==> src/rtl/alu_issue_queue.sv <==
// alu_issue_queue
//   Four-entry command FIFO in front of a combinational ALU. A three-state
//   FSM (IDLE -> EXEC -> DONE) issues the head command on registered
//   operand lines. It then captures the ALU result one edge later and holds
//   that result until the consumer takes it.
//
// Ports
//   clk, rst                  clock, async active-high reset
//   in_valid/in_ready         command handshake (in_ready = count < 4)
//   in_op, in_a, in_b, in_fwd command fields
//   alu_a, alu_b, alu_contl   registered operands/opcode to the ALU
//   alu_out                   combinational ALU result
//   res_valid/res_ready       result handshake
//   res_data, res_op          captured result and the opcode that made it
//   res_illegal               res_op is not a defined opcode
//   count                     queue occupancy 0..4
//
// Build option
//   ALU_ISSUE_FWD_EN : when defined, entries carry a fwd bit. A popped entry
//                      with fwd=1 takes operand a from the last captured
//                      result instead of its stored a.
module alu_issue_queue (
  input  logic       clk,
  input  logic       rst,
  input  logic       in_valid,
  output logic       in_ready,
  input  logic [3:0] in_op,
  input  logic [7:0] in_a,
  input  logic [7:0] in_b,
  input  logic       in_fwd,
  output logic [7:0] alu_a,
  output logic [7:0] alu_b,
  output logic [3:0] alu_contl,
  input  logic [7:0] alu_out,
  output logic       res_valid,
  input  logic       res_ready,
  output logic [7:0] res_data,
  output logic [3:0] res_op,
  output logic       res_illegal,
  output logic [2:0] count
);

  localparam int DEPTH = 4;

  typedef struct packed {
    logic [3:0] op;
    logic [7:0] a;
    logic [7:0] b;
`ifdef ALU_ISSUE_FWD_EN
    logic       fwd;
`endif
  } entry_t;

  typedef enum logic [1:0] {IDLE, EXEC, DONE} state_t;

  state_t     state;
  entry_t     mem [DEPTH];
  entry_t     head;
  entry_t     wr_ent;
  logic [1:0] wr_ptr, rd_ptr;  // 2-bit pointers wrap modulo 4 for free
  logic       push, pop;

`ifdef ALU_ISSUE_FWD_EN
  logic [7:0] last_res;
`else
  logic       unused_fwd;
  assign unused_fwd = in_fwd;
`endif

  // in_ready looks only at registered count. A pop in this cycle does not
  // open the queue until the next cycle.
  assign in_ready = (count != 3'(DEPTH));
  assign push     = in_valid && in_ready;
  assign head     = mem[rd_ptr];

  // The FIFO is popped when the ALU lines are reloaded. That happens from
  // IDLE, or from DONE in the same edge that the consumer takes the result.
  assign pop = (count != 3'd0) &&
               ((state == IDLE) || (state == DONE && res_valid && res_ready));

  always_comb begin
    wr_ent    = '0;
    wr_ent.op = in_op;
    wr_ent.a  = in_a;
    wr_ent.b  = in_b;
`ifdef ALU_ISSUE_FWD_EN
    wr_ent.fwd = in_fwd;
`endif
  end

  function automatic logic op_illegal(input logic [3:0] op);
    case (op)
      4'b0010, 4'b0011, 4'b0111,
      4'b1000, 4'b1001, 4'b1010, 4'b1011,
      4'b1100, 4'b1101, 4'b1110: op_illegal = 1'b0;
      default:                   op_illegal = 1'b1;
    endcase
  endfunction

  // Payload storage is not reset. Occupancy alone decides which entries
  // are live.
  always_ff @(posedge clk) begin
    if (push) mem[wr_ptr] <= wr_ent;
  end

  always_ff @(posedge clk or posedge rst) begin
    if (rst) begin
      wr_ptr <= '0;
      rd_ptr <= '0;
      count  <= '0;
    end else begin
      if (push) wr_ptr <= wr_ptr + 2'd1;
      if (pop)  rd_ptr <= rd_ptr + 2'd1;
      count <= count + {2'b00, push} - {2'b00, pop};
    end
  end

  always_ff @(posedge clk or posedge rst) begin
    if (rst) begin
      state       <= IDLE;
      alu_a       <= '0;
      alu_b       <= '0;
      alu_contl   <= '0;
      res_valid   <= 1'b0;
      res_data    <= '0;
      res_op      <= '0;
      res_illegal <= 1'b0;
`ifdef ALU_ISSUE_FWD_EN
      last_res    <= '0;
`endif
    end else begin
      // The ALU lines change only on a pop, so they hold outside issue.
      if (pop) begin
`ifdef ALU_ISSUE_FWD_EN
        alu_a <= head.fwd ? last_res : head.a;
`else
        alu_a <= head.a;
`endif
        alu_b     <= head.b;
        alu_contl <= head.op;
      end
      case (state)
        IDLE: if (pop) state <= EXEC;
        EXEC: begin
          res_data    <= alu_out;
          res_op      <= alu_contl;
          res_illegal <= op_illegal(alu_contl);
          res_valid   <= 1'b1;
`ifdef ALU_ISSUE_FWD_EN
          last_res    <= alu_out;
`endif
          state       <= DONE;
        end
        DONE: begin
          if (res_valid && res_ready) begin
            res_valid <= 1'b0;
            state     <= pop ? EXEC : IDLE;
          end
        end
        default: state <= IDLE;
      endcase
    end
  end

endmodule

==> config.mk <==
export PLATFORM = asap7
export DESIGN_NAME = alu_issue_queue
export DESIGN_NICKNAME = d
export VERILOG_FILES = /design/src/rtl/alu_issue_queue.sv
export SDC_FILE = /design/constraint.sdc
export NUM_CORES = 1
export LEC_CHECK = 0
export ABC_AREA = 1
export BUFFER_PORTS_ARGS = -buffer_cell BUFx2_ASAP7_75t_R
export CAP_MARGIN = 15
export CORE_ASPECT_RATIO = 1.4
export CORE_UTILIZATION = 30
export CORNER = BC
export DETAILED_ROUTE_END_ITERATION = 8
export GPL_ROUTABILITY_DRIVEN = 0
export PLACE_DENSITY_LB_ADDON = 0.1
export SLEW_MARGIN = 0
export SYNTH_ARGS = -nofsm -noshare
export SYNTH_HDL_FRONTEND = slang
export SYNTH_SLANG_ARGS = --single-unit
==> constraint.sdc <==
# times in ps, capacitances in fF
create_clock -name clk -period 430 [get_ports clk]
set_input_delay 86 -clock clk [delete_from_list [all_inputs] [get_ports clk]]
set_output_delay 86 -clock clk [all_outputs]
set_load 1 [all_outputs]
* After elaboration in Yosys (flattened, before gate mapping)
Memory sizes are Yosys's and may differ from the RTL's. A register that Yosys moved wholly into a read port is not among the register bits.
Index checks and enable logic that the tools add are counted.
** Cells by class
- Add/subtract/negate cells :: 4
- Equal/unequal tests :: 5
- Muxes and demuxes :: 8
- Reduce and logical (&&, ||, !) cells :: 11
** Operator list (count)
- 2-bit case mux with 3 select lines :: 1
- 1-bit logical AND :: 5
- 2-bit by 1-bit adder with 2-bit output, second input constant :: 2
- 1-bit two-way mux :: 4
- 2-bit two-way mux :: 2
- 2-bit AND reduction :: 2
- 3-bit by 1-bit adder with 3-bit output :: 1
- 3-bit inequality test, second input constant :: 1
- 3-bit nonzero test :: 1
- 3-bit by 1-bit subtractor with 3-bit output :: 1
- 2-bit by 1-bit equality test with 1-bit output, second input constant :: 1
- 2-bit equality test, second input constant :: 1
- 2-bit zero test :: 1
- 2-bit by 1-bit inequality test with 1-bit output, second input constant :: 1
- 2-bit inequality test, second input constant :: 1
- 1-bit case mux with 2 select lines :: 1
- 2-bit nonzero test :: 1
- 1-bit logical OR :: 1
** Word-level totals
- Flip-flop bits (word level) :: 22
- RAM bits :: 80
- ROM bits :: 16
- Bits of input ports :: 33
- Output and inout port bits :: 38
- Word-level logic and storage cells :: 37
- Memories kept :: 2
** Memories
- mem :: words 4, width 20, rd ports 1, clocked after memory_dff 1, wr ports 1, line 57 : entry_t mem [DEPTH];
- (no name shown) :: words 16, width 1, rd ports 1, clocked after memory_dff 1, wr ports 0, line 92 : case (op)

* Depth between registers and ports, before layout
Gate-level depths: netlist (run 1).
- Depth after elaboration :: 8
- Mapped depth :: 7
- Depth with buffers taken out :: 7

* Worst setup path before layout (run 1)
No wires, ideal clock.
- Kind :: input -> register
- Start point :: in res_ready
- End point :: reg count[2]
- Library setup time :: 14.7 ps
- Arrival :: 210.9 ps
- Required time :: 415.3 ps
- Setup slack :: 204.4 ps
- Stages :: 6
- Buffers on the path :: 0
- Cell sequence :: AOI21x1 > NOR2x2 > NOR2x1 > OA21x2 > FAx1 > XOR2x2
** Between the ends
- Cells in the longest elaborated chain, start to end :: 4
** RTL lines
- start, declared :: line 36 : input logic res_ready,
- 1-bit logical AND :: line 79 : ((state == IDLE) || (state == DONE && res_valid && res_ready));
- 1-bit logical OR :: line 79
- 1-bit logical AND :: line 78 : assign pop = (count != 3'd0) &&
- 3-bit by 1-bit subtractor with 3-bit output :: line 114 : count <= count + {2'b00, push} - {2'b00, pop};
- end signal, assigned :: line 114
- end, declared :: line 40 : output logic [2:0] count
Every way passes these cells.
A chain may end at the register's enable or synchronous reset.

* Worst setup path after layout (run 1)
- Start point :: reg wr_ptr[1]
- End point :: mem mem[3][8] (netlist name)
** RTL lines
- start, declared :: line 60 : logic [1:0] wr_ptr, rd_ptr;
- start signal, assigned :: line 112 : if (push) wr_ptr <= wr_ptr + 2'd1;
- end, declared :: line 57
Straight into the memory's write port.

==> results.rst, run 1 <==
.. list-table::
   :header-rows: 1

   * - Metric
     - Value
   * - Outcome
     - finished clean
   * - Post-Route Skew
     - 3.29 ps
   * - Startpoint type of the worst setup path
     - flop
   * - Critical path class
     - flop to flop
   * - Headroom to the max-slew limit
     - slightly below 50%
   * - Worst-case setup margin in the final layout
     - between 100 and 150 ps
   * - Cell count after synthesis
     - 637
   * - Endpoint class of the critical path
     - flop
   * - Number of warnings printed during yosys synthesis
     - 1
   * - Number of max-slew violations in the final report
     - 0
   * - Worst-case register-to-register setup slack
     - roughly 140 ps
   * - Number of sinks on the clock net
     - 123
   * - Power Total
     - between 0.002 and 0.003 W
   * - Area growth from synthesis to layout
     - 16.4%
   * - Pwr/cell area
     - between 20000 and 30000 nW/um^2
   * - Most frequent standard cell in the layout excluding fill and tap cells
     - INVx1_ASAP7_75t_R
   * - Total die area
     - 354 um^2
   * - DRC Markers
     - 0
   * - Final wirelength
     - around 1.8 mm
   * - # fillers
     - approximately 1.4k
   * - Worst min-delay path class
     - input pin to flop
   * - Fmax
     - 3.51 GHz
   * - Final count of hold timing violations
     - 0
   * - Wire length on M4
     - 85 um
   * - Setup WS pre-CTS
     - around 140 ps
   * - Critical path capture point
     - mem[3][8]
   * - Origin of the worst setup path
     - wr_ptr[1]
   * - Drt pass-1 iters
     - 3
   * - RSZ-0062 raised after global routing
     - no
   * - Highest metal layer with signal wires
     - M5
   * - Routed length on M3
     - 943 um
   * - Global-route wire length before repair
     - 2.76 mm
   * - Post-detailed-route count of antenna-violating nets
     - 0
   * - Number of clock buffers inserted by TritonCTS
     - 17
   * - Required time worst endpoint
     - about 480 ps
   * - Number of endpoints failing setup at the final stage
     - 0
   * - Reg clk slew, reported paths
     - 11 ps
   * - Share of synthesized area occupied by flip-flops and latches
     - a little under half
   * - Most used cells in the layout excluding fill and tap cells
     - INVx1_ASAP7_75t_R, OA21x2_ASAP7_75t_R, DFFHQNx1_ASAP7_75t_R, NOR2x1_ASAP7_75t_R, OAI21x1_ASAP7_75t_R
   * - First-iteration detailed-routing DRC count
     - 71
   * - Initial Utilization
     - a little under a third
   * - N_diodes
     - 0
   * - Total of flip-flops plus latches after synthesis
     - 123
   * - Post-route M2 wirelength
     - 682 um
   * - Netlist area before placement
     - approximately 85 um^2
   * - Number of max-cap violations
     - 0
   * - CTS Hold Buffers Added
     - 0
   * - Syn_area_per_cell
     - 0.133 um^2
   * - # H-tree levels
     - 4
   * - Number of distinct standard cells referenced by the synthesized netlist
     - 25
   * - Highest fanout seen on the critical path
     - 29
   * - Overflow left after global routing
     - 0
   * - Average wire length per cell after detail routing
     - ~2.0 um
   * - Worst voltage drop across the vdd grid
     - 0.00517 V
   * - Share of the clock period used by the worst path
     - approximately 66%
   * - Reported leakage power
     - 50.1 nW
   * - Std-Cell Rows
     - 73
   * - Minimum clock period after layout
     - roughly 290 ps
   * - Launching point of the worst reg2reg path
     - wr_ptr[1]
   * - Floorplan core area
     - between 200 and 300 um^2
   * - Ports placed on the boundary
     - roughly 70
   * - Die extent in y
     - about 22 um
   * - Number of global-route vias before repair
     - around 5.2k
   * - Largest net degree at the start of global routing
     - 42
   * - Share of layout cells above drive strength 1
     - 28.0%
   * - Clock root buffer
     - BUFx4_ASAP7_75t_R
   * - R2R Path End
     - mem[3][8]
   * - Routed via count
     - around 5.4k
   * - Overall fraction of global-route tracks in use
     - under 10%
   * - Final Net Count
     - 774
   * - Clock latency reported for the late side of the worst-skew pair
     - 61 ps
   * - Post-detailed-placement cell area
     - around 94 um^2
   * - Cell count of the worst reg-to-reg path
     - 4
   * - Number of gates resized after cts
     - 0
   * - Clock tree from TritonCTS
     - built
   * - Crit path DAT
     - approximately 330 ps
   * - DIE WIDTH
     - roughly 16 um
   * - Setup TNS
     - 0 ps
   * - Cell area after layout
     - a little under 100 um^2
   * - Count of buffers added by post-CTS timing repair for setup
     - 0
   * - Slew at the pin with the worst max-slew slack
     - ~160 ps
   * - Worst Hold Depth
     - 2
   * - Clock Path Buffers
     - 2
   * - Total half-perimeter wirelength after legalization and detailed placement
     - 1.17 mm
   * - Average vias per placed instance
     - 5.96
   * - Number of buffer cells added on primary ports
     - 69
==> synthesized netlist by cell type (all sizes together) <==
cell / n / area share (%)
NOR2: 79 / 8.3
AO21: 53 / 5.5
AOI21: 2 / 0.28
NOR3: 1 / 0.19
NAND3: 1 / 0.19
AOI22: 1 / 0.17
DFFASRHQN: 43 / 19
AND2: 4 / 0.41
INV: 102 / 5.3
TIEHI: 1 / 0.052
DFFHQN: 80 / 28
AO22: 1 / 0.16
XOR2: 7 / 1.3
BUF: 36 / 3.6
OA21: 82 / 9.9
NAND2: 68 / 7.2
FA: 1 / 0.24
OAI21: 75 / 10
==> where the power goes <==
| part | leakage, nW | switching [W] | total, W | internal, W |
|---|---|---|---|---|
| clock network | 4.47 | 0.000180 | 0.000472 | 0.000293 |
| registers | 17.1 | 0.000142 | 0.000945 | 0.000803 |
| logic | 28.5 | 0.000666 | 0.00123 | 0.000563 |
| total | 50.1 | 0.000987 | 0.00265 | 0.00166 |
==> registers in the layout, summed over array words and instances (netlist names), 2 cells and up <==
| signal | count |
|---|---|
| count | 3 |
| state | 2 |
| alu_b | 8 |
| rd_ptr | 2 |
| wr_ptr | 2 |
| res_data | 8 |
| res_op | 4 |
| alu_contl | 4 |
| mem | 80 |
| alu_a | 8 |
==> area by class of cell <==
class	instances	area, um^2	share of cell area [%]
tap	146	4.26	4.32
tie	43	1.88	1.91
multi-input combinational	375	37.4	38.0
clock buffer	27	4.64	4.70
sequential	123	39.6	40.2
timing repair buffer	78	5.88	5.96
inverter	102	4.52	4.59
clock inverter	5	0.365	0.370
==> routing by layer <==
metal / track usage, % / vias up
M2: 12.8 / 2959
M4: 1.91 / 66
M1: - / 2162
M7: 0 / -
M5: 2.24 / 0
M6: 0 / 0
M3: 13.7 / 174
==> how the worst min path moves through the flow <==
stage,startpoint,endpoint,slack (ps)
2_1_floorplan,alu_b[1],alu_b[1],37
3_3_place_gp,alu_b[2],alu_b[2],38
3_5_place_dp,alu_b[2],alu_b[2],39
4_1_cts,res_ready,res_valid,34
5_1_grt,res_ready,res_valid,33
6_report,res_ready,res_valid,37
==> worst max-delay path, cell delays in order, from the launching register on <==
cell	delay, ps
DFFASRHQNx1_ASAP7_75t_R	82
INVx1_ASAP7_75t_R	64
NAND2x2_ASAP7_75t_R	85
NAND2x1_ASAP7_75t_R	17
OAI21x1_ASAP7_75t_R	9
==> through the flow <==
step | hold slack [ps] | cells | utilization, %
global route | 33.5 | 899 | 35.3
finish | 36.9 | 899 | 35.3
floorplan | 36.9 | 679 | -
CTS | 33.9 | 899 | 35.3
detailed placement | 38.5 | 867 | 33.6
global placement | 38.3 | 867 | 33.6
==> cells by family after synthesis <==
logic type                 Yosys count  share of synthesized area [%]
DFF                                123                           46.8
adders and majority gates            1                          0.241
AOI/OAI and AO/OA                  214                           26.3
xor gates and xnor gates             7                           1.33
buffers and inverters              138                           8.94
other                                1                         0.0517
and+or+nand+nor                    153                           16.3
Power figures use the tool's default switching activity.
==> run 2, diff against run 1 <==
==> constraint.sdc (replaced) <==
# times in ps, capacitances in fF
create_clock -name clk -period 270 [get_ports clk]
set_input_delay 54 -clock clk [delete_from_list [all_inputs] [get_ports clk]]
set_output_delay 54 -clock clk [all_outputs]
set_load 1 [all_outputs]
==> results.rst, run 2 (same netlist as run 1, synthesis figures left out) <==
.. list-table::
   :header-rows: 1

   * - Metric
     - Value
   * - Flip-flop count of the largest register after layout
     - 80
   * - Power Total
     - 0.00443 W
   * - Post-route M2 wirelength
     - about 660 um
   * - Hold path start
     - alu_out[0]
   * - Cell count of the worst reg-to-reg path
     - 6
   * - CP max stage cell
     - DFFASRHQNx1_ASAP7_75t_R
   * - Floorplan core area
     - between 200 and 300 um^2
   * - Startpoint type of the worst setup path
     - flop
   * - Cell family with most CP delay
     - simple AND/OR/NAND/NOR gates
   * - Overflow left after global routing
     - 0
   * - Number of clock buffers inserted by TritonCTS
     - 17
   * - Overall fraction of global-route tracks in use
     - 6.24%
   * - Post-placement cell count
     - slightly below 900
   * - Endpoint class of the critical path
     - flop
   * - Largest net degree at the start of global routing
     - 42
   * - Area growth from synthesis to layout
     - 19.0%
   * - Ports placed on the boundary
     - 71
   * - DIE WIDTH
     - 16.2 um
   * - R2R Path End
     - mem[3][18]
   * - # fillers
     - about 1.4k
   * - Number of endpoints failing setup at the final stage
     - 0
   * - Clock latency reported for the late side of the worst-skew pair
     - about 63 ps
   * - Crit path DAT
     - about 280 ps
   * - Clock Path Buffers
     - 2
   * - Average wire length per cell after detail routing
     - 1.91 um
   * - Number of sinks on the clock net
     - around 120
   * - Total die area
     - 354 um^2
   * - Global-route wire length before repair
     - around 2.7 mm
   * - Final hold slack
     - about 4.5 ps
   * - Wire length on M4
     - around 83 um
   * - Clock tree from TritonCTS
     - built
   * - Launching point of the worst reg2reg path
     - count[0]
   * - Most frequent standard cell in the layout excluding fill and tap cells
     - INVx1_ASAP7_75t_R
   * - Average vias per placed instance
     - slightly below 6
   * - Post-detailed-placement cell area
     - 94.3 um^2
   * - Number of buffer cells added on primary ports
     - between 60 and 70
   * - Cell area after layout
     - approximately 100 um^2
   * - Headroom to the max-slew limit
     - 56.6%
   * - Worst Hold End
     - res_data[0]
   * - Worst min-delay path class
     - input pin to flop
   * - Critical path class
     - flop to flop
   * - Dominant cell type by count on the critical path
     - OAI21x1_ASAP7_75t_R
   * - Slew at the pin with the worst max-slew slack
     - 139 ps
   * - N_diodes
     - 0
   * - Setup TNS
     - 0 ps
   * - Post-Route Skew
     - a little under 4 ps
   * - Clock root buffer
     - BUFx4_ASAP7_75t_R
   * - Buf+Inv Stages, Crit Path
     - 1
   * - Fmax
     - between 4 and 5 GHz
   * - Share of the clock period used by the worst path
     - 85.6%
   * - Minimum clock period after layout
     - 231 ps
   * - Pwr/cell area
     - approximately 44000 nW/um^2
   * - RSZ-0062 raised after global routing
     - no
   * - DRC Markers
     - 0
   * - Total half-perimeter wirelength after legalization and detailed placement
     - 1.19 mm
   * - Biggest cell delay along the critical path
     - around 52 ps
   * - # H-tree levels
     - 4
   * - Number of global-route vias before repair
     - around 5.3k
   * - Origin of the worst setup path
     - count[0]
   * - First-iteration detailed-routing DRC count
     - ~110
   * - Final Net Count
     - approximately 780
   * - Routed via count
     - 5381
   * - Required time worst endpoint
     - between 300 and 400 ps
   * - Drt pass-1 iters
     - 2
   * - Number of max-slew violations in the final report
     - 0
   * - Most used cells in the layout excluding fill and tap cells
     - INVx1_ASAP7_75t_R, OA21x2_ASAP7_75t_R, DFFHQNx1_ASAP7_75t_R, NOR2x1_ASAP7_75t_R, OAI21x1_ASAP7_75t_R
   * - Number of max-cap violations
     - 0
   * - Worst-case register-to-register setup slack
     - just under 40 ps
   * - Routed length on M3
     - about 920 um
   * - Final wirelength
     - between 1.5 and 2 mm
   * - Std-Cell Rows
     - 73
   * - Highest fanout seen on the critical path
     - 19
   * - Number of gates resized after cts
     - 0
   * - Worst voltage drop across the vdd grid
     - around 0.0090 V
   * - Share of layout cells above drive strength 1
     - about 29%
   * - Initial Utilization
     - 30.4%
   * - Register ranked first by flip-flop count
     - mem
   * - Die extent in y
     - between 20 and 25 um
   * - Final count of hold timing violations
     - 0
   * - Outcome
     - finished clean
   * - Worst Hold Depth
     - 2
   * - Sequence of cells on the critical path
     - NAND2x1 > OAI21x1 > NOR2x2 > NAND2x2 > BUFx3 > OAI21x1
   * - Reported leakage power
     - 52.5 nW
   * - Reg clk slew, reported paths
     - between 10 and 15 ps
   * - Post-detailed-route count of antenna-violating nets
     - 0
   * - Number of cells in the finished layout apart from fillers
     - 907
-- run 2: cell count changes in the layout (fill, tap and decap cells not counted) --
| cell | change |
|---|---|
| BUFx12_ASAP7_75t_R | +3 |
| BUFx2_ASAP7_75t_R | -4 |
| BUFx24_ASAP7_75t_R | +3 |
| BUFx3_ASAP7_75t_R | +7 |
| BUFx4f_ASAP7_75t_R | -3 |
| BUFx6f_ASAP7_75t_R | +1 |
| INVx3_ASAP7_75t_R | +1 |
-- run 2: stage by stage --
step / worst slack, ps / util, %
floorplan: 50.8 / -
global placement: 39.9 / 33.8
detailed placement: 36.9 / 33.8
CTS: 37.7 / 36.1
global route: 27.0 / 36.1
finish: 38.9 / 36.1
-- run 2: worst reg2reg max path: cells and delay by family (launching register included) --
family,cells,stage delay (ps)
simple gates,3,92
compound gates,2,38
flops,1,52
buf+inv,1,39
-- run 2: worst max-delay path by stage --
stage / cells past startpoint / slack [ps] / endpoint
after floorplan: 7 / 51 / count[2]
after global placement: 6 / 40 / mem[3][14]
after detailed placement: 6 / 37 / mem[3][15]
after CTS: 6 / 38 / mem[3][3]
after global routing: 6 / 27 / mem[3][17]
final: 6 / 39 / mem[3][18]
-- run 2: layer usage --
layer	global-route usage [%]	part of all wire, %	up-vias
M5	2.28	3.7	0
M2	12.7	38	2958
M4	1.85	4.8	67
M7	0	0	-
M6	0	0	0
M3	13.5	53	177
M1	-	-	2179
-- run 2: cell type report --
cell class	count	area [um^2]	area share (%)
Multi-Input combinational cell	375	37.4	37.1
Tap cell	146	4.26	4.22
Sequential cell	123	39.6	39.3
Inverter	102	4.52	4.48
Clock buffer	25	5.93	5.89
Clock inverter	6	0.437	0.434
Timing Repair Buffer	87	6.71	6.66
Tie cell	43	1.88	1.87
-- run 2: what timing repair did --
action,CTS,global route
endpoints found under the hold margin,0,1
setup buffers,0,0
hold buffers,0,1
-- run 2: where the power goes --
group          internal, W  leakage [nW]  switching [W]
Combinational     0.000916          29.3        0.00108
Clock             0.000640          6.10       0.000302
Sequential         0.00128          17.1       0.000208
Total              0.00283          52.5        0.00159
==> run 3, diff against run 2 <==
--- a/config.mk
+++ b/config.mk
@@ -6,14 +6,15 @@
 export NUM_CORES = 1
 export LEC_CHECK = 0
 export ABC_AREA = 1
-export BUFFER_PORTS_ARGS = -buffer_cell BUFx2_ASAP7_75t_R
 export CAP_MARGIN = 15
 export CORE_ASPECT_RATIO = 1.4
 export CORE_UTILIZATION = 30
 export CORNER = BC
 export DETAILED_ROUTE_END_ITERATION = 8
+export DONT_BUFFER_PORTS = 1
 export GPL_ROUTABILITY_DRIVEN = 0
 export PLACE_DENSITY_LB_ADDON = 0.1
+export REMOVE_ABC_BUFFERS = 1
 export SLEW_MARGIN = 0
 export SYNTH_ARGS = -nofsm -noshare
 export SYNTH_HDL_FRONTEND = slang
==> results.rst, run 3 (same netlist as run 1, synthesis figures left out) <==
.. list-table::
   :header-rows: 1

   * - Metric
     - Value
   * - Clock latency reported for the late side of the worst-skew pair
     - ~62 ps
   * - Pwr/cell area
     - about 43000 nW/um^2
   * - Fmax
     - around 4.5 GHz
   * - Startpoint type of the worst setup path
     - flop
   * - Reported leakage power
     - a little under 50 nW
   * - Post-Route Skew
     - between 4 and 5 ps
   * - Drt pass-1 iters
     - 4
   * - Overall fraction of global-route tracks in use
     - under 10%
   * - RSZ-0062 raised after global routing
     - no
   * - Minimum clock period after layout
     - approximately 220 ps
   * - Number of sinks on the clock net
     - between 100 and 150
   * - Initial Utilization
     - a little over 30%
   * - Endpoint class of the critical path
     - flop
   * - R2R Path End
     - alu_a[0]
   * - Launching point of the worst reg2reg path
     - count[1]
   * - Most used cells in the layout excluding fill and tap cells
     - INVx1_ASAP7_75t_R, OA21x2_ASAP7_75t_R, DFFHQNx1_ASAP7_75t_R, NOR2x1_ASAP7_75t_R, OAI21x1_ASAP7_75t_R
   * - DRC Markers
     - 0
   * - Average wire length per cell after detail routing
     - between 1.5 and 2 um
   * - Share of the core filled with cells in the final layout
     - a little over a third
   * - Slew at the pin with the worst max-slew slack
     - 119 ps
   * - Register ranked first by flip-flop count
     - mem
   * - Outcome
     - finished clean
   * - Highest fanout seen on the critical path
     - 24
   * - Worst-case register-to-register setup slack
     - 48 ps
   * - Headroom to the max-slew limit
     - between 60 and 70%
   * - Required time worst endpoint
     - approximately 320 ps
   * - Die extent in y
     - between 20 and 25 um
   * - Number of cells in the finished layout apart from fillers
     - 871
   * - Worst min-delay path class
     - input pin to flop
   * - First-iteration detailed-routing DRC count
     - 97
   * - Clock Path Buffers
     - 2
   * - Clock root buffer
     - BUFx4_ASAP7_75t_R
   * - Setup WS pre-CTS
     - about 50 ps
   * - N_diodes
     - 0
   * - Area growth from synthesis to layout
     - 14.3%
   * - Number of gates resized after cts
     - 0
   * - Crit path DAT
     - around 270 ps
   * - Origin of the worst setup path
     - count[1]
   * - Share of the clock period used by the worst path
     - 82.3%
   * - Number of buffer cells added on primary ports
     - 0
   * - Worst-case setup margin in the final layout
     - ~48 ps
   * - Post-route M2 wirelength
     - 678 um
   * - Ports placed on the boundary
     - approximately 70
   * - Number of max-cap violations
     - 0
   * - Floorplan core area
     - approximately 280 um^2
   * - Total half-perimeter wirelength after legalization and detailed placement
     - between 1 and 1.5 mm
   * - Worst Hold Depth
     - 2
   * - # H-tree levels
     - 4
   * - Clock tree from TritonCTS
     - built
   * - Final Net Count
     - roughly 750
   * - Most frequent standard cell in the layout excluding fill and tap cells
     - INVx1_ASAP7_75t_R
   * - Setup TNS
     - 0 ps
   * - Cell count of the worst reg-to-reg path
     - 7
   * - Number of max-slew violations in the final report
     - 0
   * - Count of buffers added by post-CTS timing repair for setup
     - 0
   * - Std-Cell Rows
     - 73
   * - Final wirelength
     - ~1.7 mm
   * - Critical path class
     - flop to flop
   * - Worst voltage drop across the vdd grid
     - around 0.0082 V
   * - Reg clk slew, reported paths
     - 12 ps
   * - Average vias per placed instance
     - approximately 6.0
   * - Number of global-route vias before repair
     - around 5.2k
   * - Routed via count
     - about 5.2k
   * - Overflow left after global routing
     - 0
   * - Number of clock buffers inserted by TritonCTS
     - 17
   * - Wire length on M4
     - 120 um
   * - # fillers
     - approximately 1.4k
   * - Total die area
     - roughly 350 um^2
   * - Share of layout cells above drive strength 1
     - between 20% and 30%
   * - Flip-flop count of the largest register after layout
     - 80
   * - Hold path start
     - alu_out[1]
   * - Post-detailed-route count of antenna-violating nets
     - 0
   * - CTS Hold Buffers Added
     - 28
   * - Final count of hold timing violations
     - 0
   * - Number of endpoints failing setup at the final stage
     - 0
   * - DIE WIDTH
     - approximately 16 um
   * - Worst Hold End
     - res_data[1]
   * - Routed length on M3
     - 882 um
   * - Post-placement cell count
     - 809
   * - Largest net degree at the start of global routing
     - 44
   * - Global-route wire length before repair
     - between 2 and 3 mm
run 3: worst max path at each step:
stage,end,slack (ps)
floorplan,alu_a[0],-110
global placement,alu_a[4],51
detailed placement,alu_b[4],50
CTS,alu_a[0],47
global route,alu_a[0],37
finish,alu_a[0],48
run 3: report_power, final:
group	total, W	switching (W)	internal, W
Clock	0.000770	0.000288	0.000482
Combinational	0.00189	0.00105	0.000841
Sequential	0.00150	0.000216	0.00128
run 3: per-layer routing:
metal | global-route usage [%] | share of wire, % | vias up
M7 | 0 | 0 | -
M6 | 0 | 0 | 0
M1 | - | - | 2106
M5 | 2.04 | 2.7 | 0
M3 | 12.9 | 51 | 194
M2 | 12.8 | 39 | 2899
M4 | 2.23 | 6.9 | 41
run 3: cell type report:
type | count | area, um^2 | area share (%)
flip-flops and latches | 123 | 39.6 | 40.9
multi-input cells | 375 | 37.4 | 38.7
clock buffers | 26 | 4.69 | 4.85
inverters | 102 | 4.52 | 4.67
well taps | 146 | 4.26 | 4.40
repair buffers | 50 | 3.99 | 4.13
tie cells | 43 | 1.88 | 1.94
clock inverters | 6 | 0.408 | 0.422
run 3: critical path: stages (launching register included):
cell and delay, ps:
DFFASRHQNx1_ASAP7_75t_R 57, NAND2x1_ASAP7_75t_R 16, OAI21x1_ASAP7_75t_R 22, NOR2x2_ASAP7_75t_R 20
BUFx6f_ASAP7_75t_R 26, INVx3_ASAP7_75t_R 29, NAND2x1_ASAP7_75t_R 11, NAND2x1_ASAP7_75t_R 11
run 3: stage by stage:
step | total power [W] | cell area [um^2] | hold WS [ps]
6_report | 0.00416 | 96.8 | 4.57
5_1_grt | 0.00433 | 96.8 | 0.492
4_1_cts | 0.00420 | 96.7 | 0.0217
3_3_place_gp | 0.00339 | 89.5 | 38.1
3_5_place_dp | 0.00341 | 89.5 | 38.3
2_1_floorplan | 0.00319 | 83.4 | 37.0
